--- src/rtl/dmem_bus_ctrl_pkg.sv ---
// Shared types and constants for the data-memory bus controller.
package dmem_bus_ctrl_pkg;

    typedef enum logic [1:0] {
        StIdle     = 2'd0,
        StReq      = 2'd1,
        StWaitResp = 2'd2,
        StDone     = 2'd3
    } state_e;

    localparam logic CMD_LOAD  = 1'b0;
    localparam logic CMD_STORE = 1'b1;

    // Value returned to the formatting stage when a load is aborted.
    localparam logic [31:0] TIMEOUT_LOAD_DATA = 32'h0;

endpackage

--- src/rtl/dmem_bus_ctrl_timeout.sv ---
// Clearable saturating cycle counter; tc flags the last allowed cycle of a transaction.
module dmem_bus_ctrl_timeout #(
    parameter int unsigned TIMEOUT_CYCLES = 255
) (
    input  logic clk,
    input  logic rst,
    input  logic clr,
    input  logic en,
    output logic tc
);

    localparam int unsigned W = $clog2(TIMEOUT_CYCLES + 1);
    localparam logic [W-1:0] MAX  = W'(TIMEOUT_CYCLES);
    localparam logic [W-1:0] LAST = W'(TIMEOUT_CYCLES - 1);

    logic [W-1:0] cnt_q, cnt_d;

    always_comb begin
        cnt_d = cnt_q;
        if (clr) begin
            cnt_d = '0;
        end else if (en && cnt_q != MAX) begin
            cnt_d = cnt_q + 1'b1;
        end
    end

    // Counter holds cycles already spent, so the current cycle is the last one at LAST.
    assign tc = en && (cnt_q >= LAST);

    always_ff @(posedge clk or posedge rst) begin
        if (rst) begin
            cnt_q <= '0;
        end else begin
            cnt_q <= cnt_d;
        end
    end

endmodule

--- src/rtl/dmem_bus_ctrl.sv ---
// Runs one load/store transaction on a valid/ready data bus, stalling the pipeline until done.
module dmem_bus_ctrl
    import dmem_bus_ctrl_pkg::*;
#(
    parameter int unsigned TIMEOUT_CYCLES = 255
) (
    input  logic        clk,
    input  logic        rst,
    input  logic        req_valid,
    input  logic        cmd,
    input  logic [31:0] addr,
    input  logic [31:0] wdata,
    input  logic [3:0]  wmask,
    output logic        stall,
    output logic [31:0] load_data,
    output logic        err,
    output logic        bus_valid,
    input  logic        bus_ready,
    output logic        bus_we,
    output logic [31:0] bus_addr,
    output logic [31:0] bus_wdata,
    output logic [3:0]  bus_wstrb,
    input  logic        bus_rvalid,
    input  logic [31:0] bus_rdata
);

    state_e      state_q, state_d;
    logic        bus_valid_q, bus_valid_d;
    logic        bus_we_q, bus_we_d;
    logic [31:0] bus_addr_q, bus_addr_d;
    logic [31:0] bus_wdata_q, bus_wdata_d;
    logic [3:0]  bus_wstrb_q, bus_wstrb_d;
    logic [31:0] load_data_q, load_data_d;
    logic        err_q, err_d;
    logic        tmo_tc;
    logic        abort;

    dmem_bus_ctrl_timeout #(
        .TIMEOUT_CYCLES (TIMEOUT_CYCLES)
    ) u_timeout (
        .clk (clk),
        .rst (rst),
        .clr (state_q == StIdle),
        .en  ((state_q == StReq) || (state_q == StWaitResp)),
        .tc  (tmo_tc)
    );

    always_comb begin
        state_d     = state_q;
        bus_valid_d = bus_valid_q;
        bus_we_d    = bus_we_q;
        bus_addr_d  = bus_addr_q;
        bus_wdata_d = bus_wdata_q;
        bus_wstrb_d = bus_wstrb_q;
        load_data_d = load_data_q;
        err_d       = 1'b0;
        abort       = 1'b0;

        case (state_q)
            StIdle: begin
                if (req_valid) begin
                    bus_we_d    = (cmd == CMD_STORE);
                    bus_addr_d  = addr;
                    bus_wdata_d = wdata;
                    bus_wstrb_d = wmask;
                    // An all-lanes-disabled store has nothing to write.
                    if (cmd == CMD_STORE && wmask == 4'b0000) begin
                        state_d = StDone;
                    end else begin
                        state_d     = StReq;
                        bus_valid_d = 1'b1;
                    end
                end
            end
            StReq: begin
                if (bus_ready) begin
                    bus_valid_d = 1'b0;
                    state_d     = bus_we_q ? StDone : StWaitResp;
                end else if (tmo_tc) begin
                    abort = 1'b1;
                end
            end
            StWaitResp: begin
                if (bus_rvalid) begin
                    load_data_d = bus_rdata;
                    state_d     = StDone;
                end else if (tmo_tc) begin
                    abort = 1'b1;
                end
            end
            StDone: begin
                state_d = StIdle;
            end
            default: begin
                state_d = StIdle;
            end
        endcase

        if (abort) begin
            bus_valid_d = 1'b0;
            state_d     = StDone;
            err_d       = 1'b1;
            if (!bus_we_q) begin
                load_data_d = TIMEOUT_LOAD_DATA;
            end
        end
    end

    always_ff @(posedge clk or posedge rst) begin
        if (rst) begin
            state_q     <= StIdle;
            bus_valid_q <= 1'b0;
            bus_we_q    <= 1'b0;
            bus_addr_q  <= '0;
            bus_wdata_q <= '0;
            bus_wstrb_q <= '0;
            load_data_q <= '0;
            err_q       <= 1'b0;
        end else begin
            state_q     <= state_d;
            bus_valid_q <= bus_valid_d;
            bus_we_q    <= bus_we_d;
            bus_addr_q  <= bus_addr_d;
            bus_wdata_q <= bus_wdata_d;
            bus_wstrb_q <= bus_wstrb_d;
            load_data_q <= load_data_d;
            err_q       <= err_d;
        end
    end

    // Freeze the pipeline in the same cycle a request is presented.
    assign stall = (state_q == StIdle) ? req_valid : (state_q != StDone);

    assign bus_valid = bus_valid_q;
    assign bus_we    = bus_we_q;
    assign bus_addr  = bus_addr_q;
    assign bus_wdata = bus_wdata_q;
    assign bus_wstrb = bus_wstrb_q;
    assign load_data = load_data_q;
    assign err       = err_q;

endmodule

--- config.mk ---
export PLATFORM = ihp-sg13g2
export DESIGN_NAME = dmem_bus_ctrl
export DESIGN_NICKNAME = d
export VERILOG_FILES = /design/src/rtl/dmem_bus_ctrl_pkg.sv /design/src/rtl/dmem_bus_ctrl_timeout.sv /design/src/rtl/dmem_bus_ctrl.sv
export SDC_FILE = /design/constraint.sdc
export NUM_CORES = 1
export LEC_CHECK = 0
export BUFFER_PORTS_ARGS = -buffer_cell sg13g2_buf_2
export CAP_MARGIN = 25
export CORE_UTILIZATION = 49
export CTS_CLUSTER_DIAMETER = 200
export CTS_CLUSTER_SIZE = 7
export DETAILED_ROUTE_END_ITERATION = 10
export GPL_ROUTABILITY_DRIVEN = 1
export HOLD_SLACK_MARGIN = 0.05
export MAX_ROUTING_LAYER = Metal4
export PLACE_DENSITY_LB_ADDON = 0.05
export SYNTH_ARGS = -nofsm -noshare
export SYNTH_HDL_FRONTEND = slang
export SYNTH_SLANG_ARGS = --single-unit
--- constraint.sdc ---
create_clock -name clk -period 2.8 [get_ports clk]
set_clock_uncertainty 0.2 [all_clocks]
set_input_delay 0 -clock clk [delete_from_list [all_inputs] [get_ports clk]]
set_output_delay 0 -clock clk [all_outputs]
set_load 0.03 [all_outputs]
# == After elaboration in Yosys (flattened, before gate mapping) ==
# Index checks and enable logic that the tools add are counted.
# totals
regBits,113
wordCells,55
# classes
n_addsub,1
n_lt_le_gt_ge,1
eq_ne,9
n_mux,24
n_reduce_logical,11
# ops
op,n
$mux 32,4
$mux 8,2
$ne 3x3->1 const B,4
$mux 1,10
$mux 2,5
$add 8x1->8 const B,1
$ge 8x8->1 const B,1
$ne 8x8->1 const B,1
$pmux 2 s4,1
$eq 2x2->1 const B,2
$logic_not 4->1,1
$pmux 1 s2,2
$reduce_and 4->1,1
$logic_and 1x1->1,3
$reduce_and 3->1,1
$reduce_bool 3->1,1
$eq 2x1->1 const B,1
$logic_not 2->1,1
$ne 2x2->1 const B,1
$reduce_and 2->1,1
$reduce_bool 2->1,1
$logic_or 1x1->1,1

# == Depth between registers and ports, before layout ==
# Gate-level depths: netlist of the first run.
# depth
word_depth,8
depth_mapped,7

# == Modules after synthesis ==
# From an unflattened synthesis of the first run, not the netlist that was laid out.
# unflattened
cells_unflattened,361
hier_area_um2,8415.1
# modules_own_cells
mod,instances,cells_each,area_per_inst_um2,seq_area_each_um2
dmem_bus_ctrl,1,316,7647.7,5143.8
dmem_bus_ctrl_timeout,1,45,767.5,391.9

# == Least setup slack after synthesis of the first run ==
# OpenSTA, ideal clock, no wires.
# synth_timing
path_type,register to register
startpoint,reg u_timeout.cnt_q[6]
endpoint,reg load_data_q[10] (netlist: load_data[10])
setup_ps,121
t_arrival_ps,959
setup_slack_ps,1520
path_stages_with_launch,5
path_buffers,1
synth_period_minus_slack_ps,1280
cell_sequence,dfrbpq_1 -> nand4_1 -> nor4_2 -> buf_8 -> a21oi_2
# synth_via
elab_chain_len,6
# synth_rtl
item,line_no,rtl
"start, declared",dmem_bus_ctrl_timeout.sv:16,"logic [W-1:0] cnt_q, cnt_d;"
"start signal, assigned",dmem_bus_ctrl_timeout.sv:34,cnt_q <= cnt_d;
$ge 8x8->1 (*),dmem_bus_ctrl_timeout.sv:28,assign tc = en && (cnt_q >= LAST);
$logic_and 1x1->1 (*),dmem_bus_ctrl_timeout.sv:28,
$mux 1 (*),"dmem_bus_ctrl.sv:79, dmem_bus_ctrl.sv:87",
$mux 1 (on tied branches),"dmem_bus_ctrl.sv:84, dmem_bus_ctrl.sv:76",
$pmux 1 s2 (*),dmem_bus_ctrl.sv:59,case (state_q)
$mux 32 (*),dmem_bus_ctrl.sv:99,if (abort) begin
named net load_data_d[10],dmem_bus_ctrl.sv:33,"logic [31:0] load_data_q, load_data_d;"
"end signal, assigned",dmem_bus_ctrl.sv:126,load_data_q <= load_data_d;
"end, declared",dmem_bus_ctrl.sv:33,
# The timed path passes the listed nets; every way through them passes the cells marked *.
# A chain may end at the register's enable or synchronous reset.

# == Worst setup path after layout of the first run ==
# layout_timing
startpoint,reg state_q[1]
endpoint,reg load_data_q[14] (netlist: load_data[14])
# layout_via
elab_chain_len,7
# layout_rtl
item,line_no,rtl
"start, declared",dmem_bus_ctrl.sv:27,"state_e state_q, state_d;"
"start signal, assigned",dmem_bus_ctrl.sv:111,state_q <= StIdle;
"start signal, assigned",dmem_bus_ctrl.sv:120,state_q <= state_d;
$eq 2x1->1 or $eq 2x2->1 (tied branches),"dmem_bus_ctrl.sv:44, dmem_bus_ctrl.sv:59",
$logic_or 1x1->1,dmem_bus_ctrl.sv:44,".en ((state_q == StReq) || (state_q == StWaitResp)),"
$logic_and 1x1->1,dmem_bus_ctrl_timeout.sv:28,
$mux 1,"dmem_bus_ctrl.sv:79, dmem_bus_ctrl.sv:87",
$mux 1 (on tied branches),"dmem_bus_ctrl.sv:84, dmem_bus_ctrl.sv:76",
$pmux 1 s2,dmem_bus_ctrl.sv:59,
$mux 32 (*),dmem_bus_ctrl.sv:99,
named net load_data_d[14],dmem_bus_ctrl.sv:33,
# Marked as above.

==> results of run 1 <==
-- cell usage after synthesis (2+ instances only) --
cell type | count | area [um2]
nand3_1 | 3 | 27.22
nor3_1 | 5 | 45.36
and2_1 | 4 | 36.29
nand2_1 | 69 | 500.8
nand4_1 | 3 | 32.66
a21oi_2 | 10 | 145.2
o21ai_1 | 8 | 72.58
buf_8 | 5 | 117.9
nand2b_1 | 2 | 18.14
a21oi_1 | 28 | 254.0
buf_2 | 7 | 63.50
and3_1 | 2 | 25.40
nor2b_1 | 3 | 27.22
or2_1 | 2 | 18.14
nor2b_2 | 2 | 25.40
nor2_1 | 4 | 29.03
mux2_1 | 70 | 1270
buf_1 | 7 | 50.80
inv_1 | 8 | 43.55
dfrbpq_1 | 113 | 5536
-- area by class of cell --
class,count,share of cell area
timing repair buffer,528,0.4226
sequential,113,0.3487
multi-input combinational,223,0.1669
clock buffer,49,0.05394
clock inverter,15,0.005143
inverter,8,0.002743
-- worst paths after layout --
| path | endpoint | slack (ns) | depth (start not counted) |
|---|---|---|---|
| max | load_data[14] | 0.20 | 9 |
| min | err | 0.06 | 5 |
| max reg2reg | load_data[14] | 0.20 | 9 |
| min reg2reg | bus_wdata[11] | 0.12 | 1 |
| max in group asynchronous | bus_wdata[21] | 1.29 | 7 |
| min in group asynchronous | bus_addr[24] | 0.15 | 3 |
-- registers in the layout, summed over array words and instances, names as in the netlist, 2 cells and up --
name	cells
bus_addr	32
bus_wdata	32
load_data	32
u_timeout.cnt_q	8
bus_wstrb	4
state_q	2
-- report_power, final --
part,switching [W],internal (W)
logic,0.00152,0.00144
clock network,0.000617,0.000866
registers,0.000388,0.00320
-- kinds of logic (layout without fill, tap and decap cells) --
kind of cell	after synthesis	after routing
AND/OR/NAND/NOR	103	103
multiplexers	71	71
AO/OA/AOI/OAI	48	48
buffers and inverters	28	600
XOR/XNOR	1	1
flip-flops	113	113
-- cell usage in the layout (no fill, tap or decap) --
cell type,n
dlygate4sd3_1,275
buf_2,211
dfrbpq_1,113
mux2_1,70
nand2_1,69
buf_1,42
buf_4,33
a21oi_1,28
inv_1,23
buf_8,16
a21oi_2,10
o21ai_1,8
nor3_1,5
and2_1,4
nor2_1,4
nand4_1,3
nand3_1,3
nor2b_1,3
or2_1,2
and3_1,2
nand2b_1,2
nor2b_2,2
nor2_2,1
xnor2_1,1
mux2_2,1
a22oi_1,1
nor4_2,1
a221oi_1,1
nand3b_1,1
and4_2,1
-- through the flow --
| step | util | instances | cell area, um2 | total power, W |
|---|---|---|---|---|
| floorplan | - | 364 | 8475 | 0.004847 |
| global placement | 0.6203 | 597 | 10450 | 0.005602 |
| detailed placement | 0.6203 | 597 | 10450 | 0.005628 |
| CTS | 0.8050 | 794 | 13560 | 0.007327 |
| global route | 0.9427 | 936 | 15880 | 0.008290 |
| finish | 0.9427 | 936 | 15880 | 0.008031 |
-- routing by layer --
| layer | up-vias | global-route usage | wire (um) |
|---|---|---|---|
| Metal5 | - | - | 0 |
| Metal4 | 0 | 0.0006548 | 2879 |
| Metal3 | 356 | 0.1649 | 12850 |
| Metal2 | 2893 | 0.3179 | 18750 |
| Metal1 | 2471 | - | - |
-- critical path: cells and delay by family (launching register included) --
family	cells	cell delay (ns)
buf+inv	5	1.42
flops	1	0.20
compound gates	1	0.12
simple gates	3	0.52
==> run summary, run 1 <==
Synthesized area - 0.008475 mm2
Pre-CTS setup slack - 1.056 ns
Main synth FF type - dfrbpq_1
Hold Violations, Final - 0
Simple-Gate Fraction of Synth Area - 0.09998
Antenna diodes - 0
Setup TNS - 0 ns
Cell count after synthesis - 364
Initial antenna violation count - 0
Largest family of logic cells by synthesized area - multiplexers
Clk buf depth - 3
CP max stage delay - 0.45 ns
Setup Viol. Count Final - 0
Power per cell area - 505.8 mW/mm2
Status - finished with violations
Max Transition Viols Final - 0
Final #Nets - 1029
Share of cells above drive strength 1 - 0.2949
Final antenna-violating net count - 0
Seq cells post-synth - 113
DRC Markers - 0
Post-CTS resize count - 0
Mapped Nets - 470
HPWL after DPL - 14.84 mm
# IOs - 210
Vias per cell - 6.111
Critical Path AT - 2.70 ns
Slew margin rel. - 0.8450
Data required, critical path - 2.90 ns
Largest net degree at the start of global routing - 17
FILL cells - 313
CTS tree - done
Worst hold path class - input pin to register
Clk sinks - 113
Final worst path period share - 0.9288
Crit start category - register
Critical-path cell list - buf_1, nor2b_2, and2_1, buf_1, buf_1, nand2_1, dlygate4sd3_1, a21oi_1, dlygate4sd3_1
Site Rows - 34
Initial Util - 0.5032
Ys Warns - 1
Slowest stage cell on the critical path - dlygate4sd3_1
Initial DRC Count - 546
Max-cap violation count - 0
FF-to-FF Start - state_q[1]
RePlAce Congestion - 0.7282
Htree depth - 5
Post-CTS Hold Fix Bufs - 133
DR WL/cell - 36.83 um
Vias in the first global route - 4712
Port-buffer cells - 209
Drt pass-1 iters - 4
CP most frequent cell - buf_1
Library cells used by synthesis - 29
Post-synthesis mux area share - 0.1522
Clk root buf - buf_4
Area of the multi-input gates - 0.002649 mm2
FF/Latch Area - 0.005536 mm2
Final worst setup slack - 0.1994 ns
Placeable core area - 0.01684 mm2
WL final - 34.47 mm
Failing checks - max-fanout violations
Post-CTS Setup Bufs - 0
DIE WIDTH - 166.5 um
Clock Pin Slew Worst Setup and Hold Paths - 0.04 ns
Peak supply drop - 0.008002 V
Mean Syn Cell Area - 23.28 um2
First-pass GRT wire length - 36.15 mm
CTS buffer count - 49
CP startpoint - state_q[1]
Hold Crit Start - bus_rvalid
Crit path max fanout - 8
Worst skew pair latency - 0.44 ns
Num tapcells - 0
P_leak - 282.4 nW
Min Clock Period, post-route - 2.601 ns
Die height - 166.5 um
Total gr overflow - 0
Compound-gate portion of the synthesized area - 0.05866
Slew @ Worst Pin - 0.3887 ns
Post-synthesis xor/xnor area fraction - 0.001713
Total track usage - 0.1615
Hold Slack - 0.06261 ns
Worst setup path category - register to register
RSZ-0062 raised after global routing - false
Area Growth Syn to Fin - 87.33%
Sequential area share after synthesis - 0.6532
Die Area - 0.02773 mm2
Pins over their fanout limit - 1
CP endpoint kind - register
Max Freq - 0.3845 GHz
Via count - 5720
No activity file was read; power rests on OpenSTA's default activity.
==> run 2, diff against run 1 <==
CORE_UTILIZATION = 45   (was 49)
==> run 2 against run 1 <==
Compared with the run above:
- non-clock buffer count up 2
- flip-flop and latch count unchanged
- clock power down 4%
- critical path depth unchanged
- sequential share of layout area down 0.064 points
- final cell count up 0.21%
- critical path type unchanged
- first-iteration DRC count down 3.8%
- the run still ends with max-fanout violations unresolved
- die area up 7.0%
==> run summary, run 2 (synthesis results as in run 1) <==
Pins over their fanout limit - 1 (unchanged)
DRC Markers - 0 (unchanged)
Global-route Metal3 utilization - 0.1605 (-0.004368)
RePlAce Congestion - 0.7236 (-0.63%)
Site Rows - 35 (+2.9%)
DR WL/cell - 32.45 um (-12%)
Peak supply drop - 0.01044 V (+31%)
Initial antenna violation count - 0 (unchanged)
Slowest stage cell on the critical path - dlygate4sd3_1
Most common cell after layout, fill and taps aside - dlygate4sd3_1
Vias per cell - 5.688 (-6.9%)
Failing checks - max-fanout violations
Hold Crit Start - req_valid
Clk sinks - 113 (unchanged)
Delay-heaviest family, CP - buffers and inverters
Die Area - 0.02966 mm2 (+7.0%)
Slew margin rel. - 0.8798 (+0.03486)
Post-CTS resize count - 0 (unchanged)
Setup TNS - 0 ns (unchanged)
Status - finished with violations
FILL cells - 467 (+49%)
Data required, critical path - 2.90 ns (about the same)
Reg-to-reg slack, setup - 0.34 ns (+0.14 ns)
P_leak - 347.5 nW (+23%)
Hold endpoint - state_q[1]
WL final - 30.44 mm (-12%)
Final worst path period share - 0.8781 (-0.05068)
Worst skew pair latency - 0.42 ns (-0.02 ns)
RSZ-0062 raised after global routing - false
CTS buffer count - 49 (unchanged)
Reg-to-Reg End - load_data[30]
Final worst setup slack - 0.3413 ns (+0.1419 ns)
Fin util - 0.8788 (-0.06389)
Die height - 172.2 um (+3.4%)
Critical-path cell list - buf_1, nor2b_2, and2_1, buf_1, buf_1, nand2_1, dlygate4sd3_1, a21oi_1, dlygate4sd3_1
Max-cap violation count - 0 (unchanged)
Placed Cells - 597 (unchanged)
Hold Path Cell Cnt - 5 (unchanged)
CTS tree - done
Slew @ Worst Pin - 0.3013 ns (-0.08740 ns)
Final Non-Filler Cells - 938 (+0.21%)
Max Transition Viols Final - 0 (unchanged)
Min Clock Period, post-route - 2.459 ns (-0.1419 ns)
Worst hold path class - input pin to register
CP endpoint kind - register
Critical Path AT - 2.56 ns (-0.14 ns)
CP most frequent cell - buf_1
Largest net degree at the start of global routing - 17 (unchanged)
Total track usage - 0.1394 (-0.02207)
First-pass GRT wire length - 33.52 mm (-7.3%)
Pre-CTS setup slack - 1.067 ns (+0.01110 ns)
HPWL after DPL - 15.10 mm (+1.8%)
Share of cells above drive strength 1 - 0.2921 (-0.002761)
Clock Pin Slew Worst Setup and Hold Paths - 0.04 ns (about the same)
Worst Reg-to-Reg Cells - 9 (unchanged)
Worst setup path category - register to register
Final antenna-violating net count - 0 (unchanged)
Power per cell area - 488.4 mW/mm2 (-3.4%)
Port-buffer cells - 209 (unchanged)
Max Freq - 0.4067 GHz (+5.8%)
Area Growth Syn to Fin - 87.67%
Num tapcells - 0 (unchanged)
Crit path max fanout - 8 (unchanged)
Busiest grt layer - Metal2
Worst path bufs/invs - 5 (unchanged)
Initial DRC Count - 525 (-3.8%)
FF-to-FF Start - state_q[1]
Final #Nets - 1031 (+0.19%)
Initial Util - 0.4683 (-0.03496)
Htree depth - 5 (unchanged)
DIE WIDTH - 172.2 um (+3.4%)
Setup Viol. Count Final - 0 (unchanged)
Antenna diodes - 0 (unchanged)
Crit start category - register
Clk buf depth - 3 (unchanged)
Hold Slack - 0.06893 ns (+0.006317 ns)
Drt pass-1 iters - 4 (unchanged)
Levels on crit path - 9 (unchanged)
Clk root buf - buf_4
Metal2 usage - 0.2502 (-0.06774)
Via count - 5335 (-6.7%)
Hold Violations, Final - 0 (unchanged)
Vias in the first global route - 4765 (+1.1%)
# IOs - 210 (unchanged)
Placeable core area - 0.01810 mm2 (+7.5%)
Most frequent cells in the layout - dlygate4sd3_1, buf_2, dfrbpq_1
Total gr overflow - 0 (unchanged)
CP max stage delay - 0.42 ns (-0.03 ns)
GR Util Metal4 - 0.001687 (+0.001032)
==> run 2: cell count changes in the layout (fill, tap and decap cells not counted) <==
cell           before  now
dlygate4sd3_1     275  277
buf_1              42   44
buf_2             211  209
==> run 2: area by class of cell <==
cell class	instances	area [um2]	area share
Inverter	8	43.55	0.002738
Sequential cell	113	5536	0.3480
Clock inverter	15	81.65	0.005133
Timing Repair Buffer	530	6739	0.4237
Multi-Input combinational cell	223	2649	0.1666
Clock buffer	49	856.4	0.05384
==> run 2: worst max-delay path by stage <==
stage | slack, ns | from | end
final | 0.34 | state_q[1] | load_data[30]
after global routing | 0.24 | state_q[1] | load_data[30]
after CTS | 0.54 | state_q[1] | load_data[30]
after detailed placement | 1.07 | state_q[0] | bus_wdata[6]
after global placement | 1.20 | state_q[0] | bus_wdata[13]
after floorplan | 0.45 | rst | bus_addr[0]
==> run 2: through the flow <==
stage,instance area [um2],total power (W)
after floorplan,8475,0.004847
after global placement,10440,0.005605
after detailed placement,10440,0.005634
after CTS,13550,0.007304
after global routing,15910,0.008055
final,15910,0.007768
==> run 2: worst min-delay path, delay by kind of cell <==
| family | cells | cell delay, ns |
|---|---|---|
| AND/OR/NAND/NOR | 2 | 0.16 |
| buffers and inverters | 3 | 0.46 |
==> run 2: what timing repair did <==
action,4_1_cts,5_1_grt
setup buffers,0,0
hold buffers,133,144
hold endpoints to repair,131,87
==> run 2: where the power goes <==
part	switching (W)	internal [W]
logic	0.00141	0.00140
clock network	0.000553	0.000864
registers	0.000343	0.00320
==> run 2: per-layer routing <==
metal | share of wire | routed length [um]
Metal5 | 0 | 0
Metal4 | 0.058 | 1753
Metal3 | 0.38 | 11660
Metal2 | 0.56 | 17020
==> run 3, diff against run 2 <==
PLACE_DENSITY = 0.79   (was not set)
PLACE_DENSITY_LB_ADDON = not set   (was 0.05)
==> run 3 against run 2 <==
Compared with the run above:
- the flow still finishes with violations (max-fanout violations)
- flip-flop and latch count unchanged
- sequential share of layout area up 0.48 points
- utilization down 1.2 points
- sequential power increased by 1%
- register-to-register slack improved by 0.10 ns
- clock power increased by 4%
- worst hold slack gained 0.040 ns
==> run summary, run 3 (synthesis results as in run 1) <==
Delay-heaviest family, CP - buffers and inverters
Worst skew pair latency - 0.43 ns (about the same)
Final worst path period share - 0.8419 (-0.03619)
RePlAce Congestion - 0.7643 (+5.6%)
P_leak - 364.9 nW (+5.0%)
Worst setup path category - register to register
Area Growth Syn to Fin - 85.10%
Final #Nets - 1017 (-1.4%)
HPWL after DPL - 15.49 mm (+2.6%)
Vias per cell - 6.079 (+6.9%)
Clk sinks - 113 (unchanged)
Share of cells above drive strength 1 - 0.2976 (+0.005508)
Clk root buf - buf_4
Final worst setup slack - 0.4427 ns (+0.1013 ns)
Post-CTS Setup Bufs - 0 (unchanged)
Min Clock Period, post-route - 2.357 ns (-0.1013 ns)
Status - finished with violations
CTS tree - done
CP startpoint - state_q[1]
Critical Path AT - 2.46 ns (-0.10 ns)
Clk buf depth - 3 (unchanged)
Largest net degree at the start of global routing - 17 (unchanged)
Pins over their fanout limit - 1 (unchanged)
FF/Latch Area - 0.005536 mm2 (unchanged)
Htree depth - 5 (unchanged)
CP endpoint kind - register
CTS buffer count - 49 (unchanged)
Placeable core area - 0.01810 mm2 (unchanged)
Initial antenna violation count - 0 (unchanged)
Setup Viol. Count Final - 0 (unchanged)
Worst hold path class - input pin to register
Slew margin rel. - 0.8148 (-0.06501)
Fin util - 0.8668 (-0.01203)
Critical-path cell list - buf_1, nor2b_2, and2_1, buf_1, nand2_1, dlygate4sd3_1, a21oi_1, dlygate4sd3_1
Setup TNS - 0 ns (unchanged)
Vias in the first global route - 4773 (+0.17%)
# IOs - 210 (unchanged)
Port-buffer cells - 209 (unchanged)
Site Rows - 35 (unchanged)
Hold Violations, Final - 0 (unchanged)
Die height - 172.2 um (unchanged)
Drt pass-1 iters - 4 (unchanged)
Routed length on Metal4 - 3.161 mm (+80%)
Antenna diodes - 0 (unchanged)
Via count - 5617 (+5.3%)
Crit start category - register
DR WL/cell - 37.05 um (+14%)
Pre-CTS setup slack - 1.009 ns (-0.05807 ns)
Most frequent cells in the layout - dlygate4sd3_1, buf_2, dfrbpq_1
Peak supply drop - 0.005746 V (-45%)
Clock Pin Slew Worst Setup and Hold Paths - 0.05 ns (about the same)
Slew @ Worst Pin - 0.4643 ns (+0.1630 ns)
Total gr overflow - 0 (unchanged)
Area of the multi-input gates - 0.002649 mm2 (unchanged)
Failing checks - max-fanout violations
Num tapcells - 0 (unchanged)
Max-cap violation count - 0 (unchanged)
DRC Markers - 0 (unchanged)
Routed Metal2 length - 17.91 mm (+5.2%)
Slowest stage cell on the critical path - dlygate4sd3_1
Initial DRC Count - 485 (-7.6%)
Total track usage - 0.1568 (+0.01734)
Max Freq - 0.4242 GHz (+4.3%)
Max Transition Viols Final - 0 (unchanged)
Worst path bufs/invs - 4 (-1)
FF-to-FF Start - state_q[1]
Design Power - 0.007947 W (+2.3%)
Power per cell area - 506.6 mW/mm2 (+3.7%)
Post-CTS resize count - 0 (unchanged)
Hold Crit Start - cmd
Crit path max fanout - 8 (unchanged)
Data required, critical path - 2.91 ns (about the same)
Metal3 Routed Length - 13.16 mm (+13%)
Most common cell after layout, fill and taps aside - dlygate4sd3_1
First-pass GRT wire length - 36.91 mm (+10%)
Final antenna-violating net count - 0 (unchanged)
RSZ-0062 raised after global routing - false
Initial Util - 0.4683 (unchanged)
WL final - 34.23 mm (+12%)
CP max stage delay - 0.42 ns (about the same)
Die Area - 0.02966 mm2 (unchanged)
FILL cells - 436 (-6.6%)
DIE WIDTH - 172.2 um (unchanged)
run 3: changes by cell type in the layout (fill, tap and decap cells not counted), sizes merged:
cell         change
buf              -1
dlygate4sd3     -13
run 3: per-stage QoR:
stage	cells	area [um2]	hold WS (ns)
final	924	15690	0.1090
after detailed placement	596	10440	-0.02509
after CTS	795	13580	-0.4366
after floorplan	364	8475	-0.1178
after global routing	924	15690	0.08249
after global placement	596	10440	-0.03370
run 3: worst register-to-register path: stages, from the launching register on:
cell and delay (ns):
dfrbpq_1 0.22, buf_1 0.19, nor2b_2 0.19, and2_1 0.17
buf_1 0.23, nand2_1 0.11, dlygate4sd3_1 0.40, a21oi_1 0.11
dlygate4sd3_1 0.42
run 3: cell type report:
cell class / instances / area share
Clock inverter: 15 / 0.005205
Timing Repair Buffer: 516 / 0.4157
Inverter: 8 / 0.002776
Clock buffer: 49 / 0.05459
Sequential cell: 113 / 0.3529
Multi-Input combinational cell: 223 / 0.1689
run 3: repair_timing:
item,4_1_cts,5_1_grt
hold buffers,135,129
endpoints found under the hold margin,126,76
setup endpoints to repair,0,0
run 3: worst paths after layout:
| kind | cells past startpoint | slack, ns | end |
|---|---|---|---|
| max reg2reg | 8 | 0.44 | load_data[13] |
| max in group asynchronous | 7 | 1.32 | bus_wdata[17] |
| max | 8 | 0.44 | load_data[13] |
| min in group asynchronous | 3 | 0.15 | bus_addr[29] |
| min | 5 | 0.11 | state_q[1] |
| min reg2reg | 1 | 0.12 | bus_wdata[16] |
run 3: power by group:
| group | total [W] | switching, W | internal (W) |
|---|---|---|---|
| Clock | 0.00148 | 0.000620 | 0.000865 |
| Combinational | 0.00286 | 0.00149 | 0.00137 |
| Sequential | 0.00360 | 0.000398 | 0.00320 |
| Total | 0.00795 | 0.00251 | 0.00544 |
run 3: layer usage:
metal	track usage	up-vias	part of all wire
Metal1	-	2446	-
Metal2	0.3017	2791	0.52
Metal3	0.1626	380	0.38
Metal4	0.004448	0	0.092
Metal5	-	-	0
